## src/rtl/seg_scan_ctrl.sv

```systemverilog
`default_nettype none
// +----------------------------------------------------------------------------+
// | seg_scan_ctrl : 7-segment scan multiplexer with blanking gaps and           |
// | frame-boundary content commit. Optional blink via macro BLINK_EN.           |
// | Revision: 1.0                                                               |
// +----------------------------------------------------------------------------+
module seg_scan_ctrl #(
   parameter int NUM_DIGITS   = 6,
   parameter int DWELL_CYC    = 1000,
   parameter int BLANK_CYC    = 16,
   parameter int BLINK_FRAMES = 64
) (
   input  logic                      clk,
   input  logic                      rst,
   input  logic                      load,
   input  logic [4*NUM_DIGITS-1:0]   digits_in,
`ifdef BLINK_EN
   input  logic [NUM_DIGITS-1:0]     blink_mask,
`endif
   output logic                      load_ack,
   output logic                      A,
   output logic                      B,
   output logic                      C,
   output logic                      D,
   output logic                      E,
   output logic                      F,
   output logic                      G,
   output logic [NUM_DIGITS-1:0]     dig_en,
   output logic                      frame_done
);

   localparam int c_CNT_MAX = (DWELL_CYC > BLANK_CYC) ? DWELL_CYC : BLANK_CYC;
   localparam int c_CNT_W   = (c_CNT_MAX > 1) ? $clog2(c_CNT_MAX) : 1;
   localparam int c_IDX_W   = $clog2(NUM_DIGITS);
   localparam logic [c_CNT_W-1:0] c_DWELL_LAST = c_CNT_W'(DWELL_CYC - 1);
   localparam logic [c_CNT_W-1:0] c_BLANK_LAST = c_CNT_W'(BLANK_CYC - 1);
   localparam logic [c_IDX_W-1:0] c_IDX_LAST   = c_IDX_W'(NUM_DIGITS - 1);

   localparam logic [0:0] ST_BLANK = 1'b0;
   localparam logic [0:0] ST_DWELL = 1'b1;

   if (NUM_DIGITS < 2 || DWELL_CYC < 1 || BLANK_CYC < 1 || BLINK_FRAMES < 1) begin : g_param_check
      $error("seg_scan_ctrl: illegal parameter value");
   end

   logic [0:0]                r_state, w_state_nxt;
   logic [c_CNT_W-1:0]        r_cnt, w_cnt_nxt;
   logic [c_IDX_W-1:0]        r_idx, w_idx_nxt;
   logic                      w_frame_end;
   logic [NUM_DIGITS-1:0]     w_dig_en_nxt;
   logic [6:0]                w_seg_nxt;
   logic [3:0]                w_code;
   logic                      w_hide;
   logic [4*NUM_DIGITS-1:0]   r_shadow, r_pend;
   logic                      r_pend_vld;
   logic [6:0]                r_seg;
   logic [NUM_DIGITS-1:0]     r_dig_en;
   logic                      r_load_ack, r_frame_done;

   always_ff @(posedge clk or posedge rst) begin
      if (rst) begin
         r_state <= ST_BLANK;
         r_cnt   <= '0;
         r_idx   <= '0;
      end else begin
         r_state <= w_state_nxt;
         r_cnt   <= w_cnt_nxt;
         r_idx   <= w_idx_nxt;
      end
   end

   always_comb begin
      w_state_nxt = r_state;
      w_cnt_nxt   = r_cnt + 1'b1;
      w_idx_nxt   = r_idx;
      case (r_state)
         ST_BLANK: begin
            if (r_cnt == c_BLANK_LAST) begin
               w_state_nxt = ST_DWELL;
               w_cnt_nxt   = '0;
            end
         end
         ST_DWELL: begin
            if (r_cnt == c_DWELL_LAST) begin
               w_state_nxt = ST_BLANK;
               w_cnt_nxt   = '0;
               w_idx_nxt   = (r_idx == c_IDX_LAST) ? '0 : r_idx + 1'b1;
            end
         end
         default: begin
            w_state_nxt = ST_BLANK;
            w_cnt_nxt   = '0;
            w_idx_nxt   = '0;
         end
      endcase
   end

   assign w_frame_end = (r_state == ST_DWELL) && (r_cnt == c_DWELL_LAST) && (r_idx == c_IDX_LAST);

`ifdef BLINK_EN
   localparam int c_FRM_W = (BLINK_FRAMES > 1) ? $clog2(BLINK_FRAMES) : 1;
   localparam logic [c_FRM_W-1:0] c_FRM_LAST = c_FRM_W'(BLINK_FRAMES - 1);
   logic [c_FRM_W-1:0] r_frm_cnt;
   logic               r_phase_off;

   always_ff @(posedge clk or posedge rst) begin
      if (rst) begin
         r_frm_cnt   <= '0;
         r_phase_off <= 1'b0;
      end else if (w_frame_end) begin
         if (r_frm_cnt == c_FRM_LAST) begin
            r_frm_cnt   <= '0;
            r_phase_off <= ~r_phase_off;
         end else begin
            r_frm_cnt <= r_frm_cnt + 1'b1;
         end
      end
   end
`endif

   // Outputs are registered from the next-state view so dig_en and A..G flip together.
   always_comb begin
      w_dig_en_nxt = '0;
      w_code       = 4'hF;
      w_hide       = 1'b0;
      for (int i = 0; i < NUM_DIGITS; i++) begin
         if (w_idx_nxt == c_IDX_W'(i)) begin
            w_code = r_shadow[i*4 +: 4];
`ifdef BLINK_EN
            w_hide = r_phase_off & blink_mask[i];
`endif
            if (w_state_nxt == ST_DWELL) begin
               w_dig_en_nxt[i] = 1'b1;
            end
         end
      end
      case (w_code)
         4'h0:    w_seg_nxt = 7'b1111110;
         4'h1:    w_seg_nxt = 7'b0110000;
         4'h2:    w_seg_nxt = 7'b1101101;
         4'h3:    w_seg_nxt = 7'b1111001;
         4'h4:    w_seg_nxt = 7'b0110011;
         4'h5:    w_seg_nxt = 7'b1011011;
         4'h6:    w_seg_nxt = 7'b1011111;
         4'h7:    w_seg_nxt = 7'b1110000;
         4'h8:    w_seg_nxt = 7'b1111111;
         4'h9:    w_seg_nxt = 7'b1111011;
         4'hA:    w_seg_nxt = 7'b1110111;
         4'hB:    w_seg_nxt = 7'b1100111;
         4'hC:    w_seg_nxt = 7'b1110110;
         default: w_seg_nxt = 7'b0000000;
      endcase
      if (w_state_nxt != ST_DWELL || w_hide) begin
         w_seg_nxt = 7'b0000000;
      end
   end

   // A load on the commit cycle bypasses the pending register.
   always_ff @(posedge clk or posedge rst) begin
      if (rst) begin
         r_shadow     <= '1;
         r_pend       <= '1;
         r_pend_vld   <= 1'b0;
         r_seg        <= '0;
         r_dig_en     <= '0;
         r_load_ack   <= 1'b0;
         r_frame_done <= 1'b0;
      end else begin
         r_seg        <= w_seg_nxt;
         r_dig_en     <= w_dig_en_nxt;
         r_frame_done <= w_frame_end;
         r_load_ack   <= 1'b0;
         if (w_frame_end && (load || r_pend_vld)) begin
            r_shadow   <= load ? digits_in : r_pend;
            r_pend_vld <= 1'b0;
            r_load_ack <= 1'b1;
         end else if (load) begin
            r_pend     <= digits_in;
            r_pend_vld <= 1'b1;
         end
      end
   end

   assign {A, B, C, D, E, F, G} = r_seg;
   assign dig_en     = r_dig_en;
   assign load_ack   = r_load_ack;
   assign frame_done = r_frame_done;

endmodule
`default_nettype wire

```

## config.mk

```make
export PLATFORM = asap7
export DESIGN_NAME = seg_scan_ctrl
export DESIGN_NICKNAME = d
export VERILOG_FILES = /design/src/rtl/seg_scan_ctrl.sv
export SDC_FILE = /design/constraint.sdc
export NUM_CORES = 1
export LEC_CHECK = 0
export BUFFER_PORTS_ARGS = -buffer_cell BUFx2_ASAP7_75t_R
export CAP_MARGIN = 20
export CORE_ASPECT_RATIO = 0.7
export CORE_UTILIZATION = 50
export CORNER = BC
export DETAILED_ROUTE_END_ITERATION = 8
export HOLD_SLACK_MARGIN = 2.0
export PLACE_DENSITY = 0.73
export SYNTH_ARGS = -nofsm -noshare
export SYNTH_HDL_FRONTEND = slang
export SYNTH_SLANG_ARGS = --single-unit
```

## constraint.sdc

```tcl
# times in ps, capacitances in fF
create_clock -name clk -period 335 [get_ports clk]
set_input_delay 67 -clock clk [delete_from_list [all_inputs] [get_ports clk]]
set_output_delay 67 -clock clk [all_outputs]
set_load 2 [all_outputs]
```

# Word level (Yosys, flattened, before mapping)
# Memory sizes are Yosys's and may differ from the RTL's.
# Cells that the tools add are included.
[totals] wordCells=55 memories=1 reg_bits=78 romBits=112 output_inout_bits=15
[classes] eq_ne=8 addsub=2 n_reduce_logical=6 n_bitwise=1 muxes=27
[memory_table] name="(name not given)" words=16 word_bits=7 read_ports=1 rd_clocked_by_memory_dff=0 write_ports=0 line="137" text="case (w_code)"
[ops] operator="2-to-1 mux 24 bit" n=1
[ops] operator="2-to-1 mux 4 bit" n=6
[ops] operator="2-to-1 mux 10 bit" n=2
[ops] operator="case mux 10 bit (2 select lines)" n=1
[ops] operator="2-to-1 mux 1 bit" n=12
[ops] operator="adder 10 x 1 -> 10 bit (second input constant)" n=1
[ops] operator="equality test 10 bit (second input constant)" n=1
[ops] operator="equality test 10 x 4 -> 1 bit (second input constant)" n=1
[ops] operator="equality test 3 bit (second input constant)" n=3
[ops] operator="2-to-1 mux 3 bit" n=3
[ops] operator="2-to-1 mux 7 bit" n=1
[ops] operator="equality test 3 x 2 -> 1 bit (second input constant)" n=2
[ops] operator="adder 3 x 1 -> 3 bit (second input constant)" n=1
[ops] operator="equality test 3 x 1 -> 1 bit (second input constant)" n=1
[ops] operator="logical AND 1 bit" n=3
[ops] operator="zero test 3 bit" n=1
[ops] operator="case mux 1 bit (2 select lines)" n=1
[ops] operator="nonzero test 2 bit" n=1
[ops] operator="logical OR 1 bit" n=1
[ops] operator="inverter 1 bit" n=1

# Logic depth before layout (Yosys ltp)
# An unclocked memory read counts as a cell.
[depth] word_depth=13 mapped_depth=12 ltp_nobuf=10

# Worst setup path after synthesis
# OpenSTA, ideal clock, no wires.
[synth_timing] path_type="register to register" start="register r_cnt[6]" end="register r_seg[4]" stages_incl_launch_ff=12 required_ps=329.1 arrival_time_ps=299.2 setup_ps=5.9 path_buffers=1 setup_slack_ps=29.9 path_cell_list="DFFASRHQNx1 > OR4x1 > OR5x2 > OAI21x1 > INVx6 > AND2x4 > AO221x1 > AO21x1 > BUFx6f > AO21x2 > AO21x1 > OA211x2"
[synth_via] elab_chain_len=12 elab_cells_between_ends=21 classes_between="eq/ne: 7; mux: 12; reduce/logical: 1; memory: 1"
[synth_rtl] item="from (decl)" line="47" text="logic [c_CNT_W-1:0] r_cnt, w_cnt_nxt;"
[synth_rtl] item="from (signal assigned)" line="67" text="r_cnt <= w_cnt_nxt;"
[synth_rtl] item="equality test 10 bit (*)" line="84" text="if (r_cnt == c_DWELL_LAST) begin"
[synth_rtl] item="2-to-1 mux 3 bit (*)" line="84"
[synth_rtl] item="2-to-1 mux 3 bit (*)" line="76" text="case (r_state)"
[synth_rtl] item="via w_idx_nxt[0]" line="48" text="logic [c_IDX_W-1:0] r_idx, w_idx_nxt;"
[synth_rtl] item="zero test 3 bit" line="127" text="if (w_idx_nxt == c_IDX_W'(i)) begin"
[synth_rtl] item="2-to-1 mux 4 bit (5 in a row)" line="127"
[synth_rtl] item="2-to-1 mux 4 bit (*)" line="127"
[synth_rtl] item="memory read (16 x 7 bit) (*)"
[synth_rtl] item="2-to-1 mux 7 bit (*)" line="153" text="if (w_state_nxt != ST_DWELL || w_hide) begin"
[synth_rtl] item="via w_seg_nxt[4]" line="51" text="logic [6:0] w_seg_nxt;"
[synth_rtl] item="to (signal assigned)" line="169" text="r_seg <= w_seg_nxt;"
[synth_rtl] item="to (decl)" line="56" text="logic [6:0] r_seg;"
# The timed path passes the listed nets; every way through them passes the cells marked *.
# A chain may end at the register's enable or synchronous reset.

# Worst setup path after layout
[layout_timing] start="register r_cnt[0]" end="register r_seg[4]"
# Same word-level chain as after synthesis.

==> flow_summary.json <==
{
  "run_status": "complete, no violations",
  "synthCells": 395,
  "synth_area_leaders": "DFFASRHQNx1, NOR2x1, NAND2x1",
  "leakage_uw": 0.03889,
  "io_pins": 42,
  "drt.antenna.violating_nets": 0,
  "setup_viol": 0,
  "power_frac_seq": 0.440,
  "slew_viol_final": 0,
  "clockBufferDepth": 2,
  "crit_chain": "OR3x2, OR5x2, OAI21x1, INVx6, AND2x4, AO221x1, AO21x1, AO21x2, AO21x1, OA211x2",
  "ir_worst_vdd_mv": 2.310,
  "fin_ws_ps": 9.159,
  "grt_use_m3": 0.1385,
  "postCtsResizedCells": 0,
  "track_usage": 0.08098,
  "synth.distinct_cells": 41,
  "ys_seq_area_frac": 0.4940,
  "grt_max_degree": 46,
  "pre_cts_ws_ps": 14.58,
  "drc": 0,
  "skew_ps": 2.946,
  "hold_path_class": "in2reg",
  "dominantRegCellSynth": "DFFASRHQNx1",
  "final_nets": 540,
  "endpoint_kind": "register",
  "dp.final_hpwl_um": 792.7,
  "cap_violations": 0,
  "synth_top_cell_by_area": "DFFASRHQNx1",
  "worstPathArrival_ps": 368,
  "busiest_layer": "M2",
  "drive_gt1_frac": 0.2934,
  "p_int_uw": 469.1,
  "die_w_um": 15.08,
  "hold_viol_final": 0,
  "h-tree-depth": 3,
  "synthDominantCellAreaShare": 0.4940,
  "grt_pass1_wl_um": 1784,
  "postRouteWirelength_um": 1050,
  "synth-async-reset-ratio": 1.000,
  "ctsHoldBuffers": 0,
  "period_needed_ps": 325.8,
  "avgSynthCellArea_um2": 0.1515,
  "ys_ff_latch": 78,
  "cpPeakStageDelay_ps": 56,
  "regArea_um2": 29.57,
  "cts.clk_slew.worst_paths_ps": 17,
  "crit_top_cell": "AO21x1",
  "startpoint_type": "register",
  "switching_power_uw": 156.2,
  "grt_overflow": 0,
  "grt_pass1_vias": 3637,
  "insertion_delay_ps": 47,
  "whs_ps": 32.21,
  "finish.utilization": 0.6017,
  "worst_pin_slew_ps": 125.1,
  "core_um2": 116.0,
  "combPwrFrac": 0.088,
  "p_total_uw": 625.4,
  "m4_usage": 0.03126,
  "crit_fanout": 9,
  "drt-pass1-iter-count": 4,
  "netlist_area_um2": 59.85,
  "syn2layout_area_growth_pct": 16.56,
  "viasPerCell": 6.914,
  "fmax_mhz": 3069,
  "die_area_um2": 168.1,
  "vias": 4038,
  "drt_iter0_drc": 176,
  "relSlewSlack": 0.6092,
  "post_drt_wl_per_cell_um": 1.798,
  "die-height_um": 11.15,
  "rsz0062_at_grt": "no",
  "grtUsagem2": 0.2107,
  "yosysWarnings": 1,
  "port_buffers": 41,
  "gp_congestion": 0.5774,
  "cts_root_buf": "BUFx4",
  "fill_cells": 591,
  "multi_input_area_um2": 26.77,
  "fin_setup_tns_ps": 0,
  "numCtsBuffers": 9,
  "critPathKind": "reg2reg",
  "initial_core_util": 0.5162,
  "cts_tree": "built",
  "p_per_area_nw_per_um2": 8964,
  "cts_sinks": 78,
  "critPathRequiredTime_ps": 377,
  "diodes": 0,
  "row_count": 33,
  "postCtsSetupBuffers": 0,
  "swShare": 0.2498,
  "crit_slowest_cell": "DFFASRHQNx1",
  "p_clk_frac": 0.472,
  "period_share": 0.9727
}
per-stage QoR:
step                std cells  area, um^2
floorplan                 472       63.22
global route              584       69.77
global placement          568       67.43
detailed placement        568       67.43
CTS                       584       69.77
finish                    584       69.77
power by group through the flow:
stage / Combinational [uW] / Sequential [uW] / Clock (uW)
4_1_cts: 54.8 / 275 / 299
6_report: 55.3 / 275 / 295
3_3_place_gp: 54.3 / 282 / 0
2_1_floorplan: 41.4 / 282 / 0
3_5_place_dp: 54.7 / 282 / 0
5_1_grt: 58.9 / 275 / 309
cell usage after synthesis, types with 7 or more instances:
| cell | instances |
|---|---|
| AND3x1 | 16 |
| NAND2x1 | 36 |
| NOR2x1 | 37 |
| DFFASRHQNx1 | 78 |
| AO21x1 | 33 |
| OA21x2 | 14 |
| AND4x1 | 9 |
| AOI21x1 | 23 |
| OA211x2 | 27 |
| AND2x2 | 11 |
| INVx1 | 27 |
| OR4x1 | 7 |
| BUFx2 | 20 |
worst max-delay path, delay by kind of cell, from the launching register on:
family | cells | cell delay (ps)
flip-flops | 1 | 56
AND/OR/NAND/NOR | 3 | 102
buffers and inverters | 1 | 13
AO/OA/AOI/OAI | 6 | 145
cell type report:
class / instances / share of cell area
clock buffer: 16 / 0.03344
inverter: 29 / 0.01964
multi-input combinational: 262 / 0.3837
sequential: 78 / 0.4238
tap: 66 / 0.02759
tie: 78 / 0.04890
timing repair buffer: 55 / 0.06290
placed cells by master (no fill, tap or decap), drive strengths merged, types with 2 or more instances in the layout:
| master | count |
|---|---|
| DFFASRHQN | 78 |
| TIEHI | 78 |
| BUF | 71 |
| NOR2 | 38 |
| NAND2 | 36 |
| AO21 | 35 |
| INV | 29 |
| OA211 | 27 |
| AOI21 | 23 |
| AND3 | 16 |
| OA21 | 14 |
| AND2 | 12 |
| OR3 | 11 |
| AND4 | 9 |
| OR4 | 7 |
| OR2 | 7 |
| OAI21 | 6 |
| OR5 | 5 |
| AO221 | 3 |
| OA221 | 2 |
| XNOR2 | 2 |
| XOR2 | 2 |
final timing paths:
| kind | start | to | slack [ps] | depth (start not counted) |
|---|---|---|---|---|
| worst max-delay path | r_cnt[0] | r_seg[4] | 9 | 10 |
| worst min-delay path | digits_in[4] | r_pend[4] | 32 | 2 |
| worst max register to register | r_cnt[0] | r_seg[4] | 9 | 10 |
| worst min register to register | r_shadow[23] | r_shadow[23] | 39 | 1 |
| max in group asynchronous | rst | r_pend[3] | 193 | 3 |
| min in group asynchronous | rst | dig_en[5] | 38 | 2 |
cell families (layout without fill, tap and decap cells):
kind of cell              count (synthesis)  after routing  synth area share
xor gates and xnor gates                  4              4           0.01072
DFF                                      78             78            0.4940
buffers and inverters                    54            100           0.05798
AOI/OAI and AO/OA                       114            114            0.2112
and+or+nand+nor                         144            144            0.2253
other                                     1             78         0.0007308
state kept, by name, summed over array words and instances (netlist names):
| signal | cells |
|---|---|
| r_pend | 24 |
| r_shadow | 24 |
| r_cnt | 10 |
| r_seg | 7 |
| dig_en | 6 |
| r_idx | 3 |
| frame_done | 1 |
| load_ack | 1 |
| r_pend_vld | 1 |
| r_state | 1 |
per-layer routing:
layer  vias up  wire length, um
M3         274              468
M6           0                0
M1        1527                -
M5           0               23
M7           -                0
M2        2213              428
M4          24              130
Power figures use the tool's default switching activity.
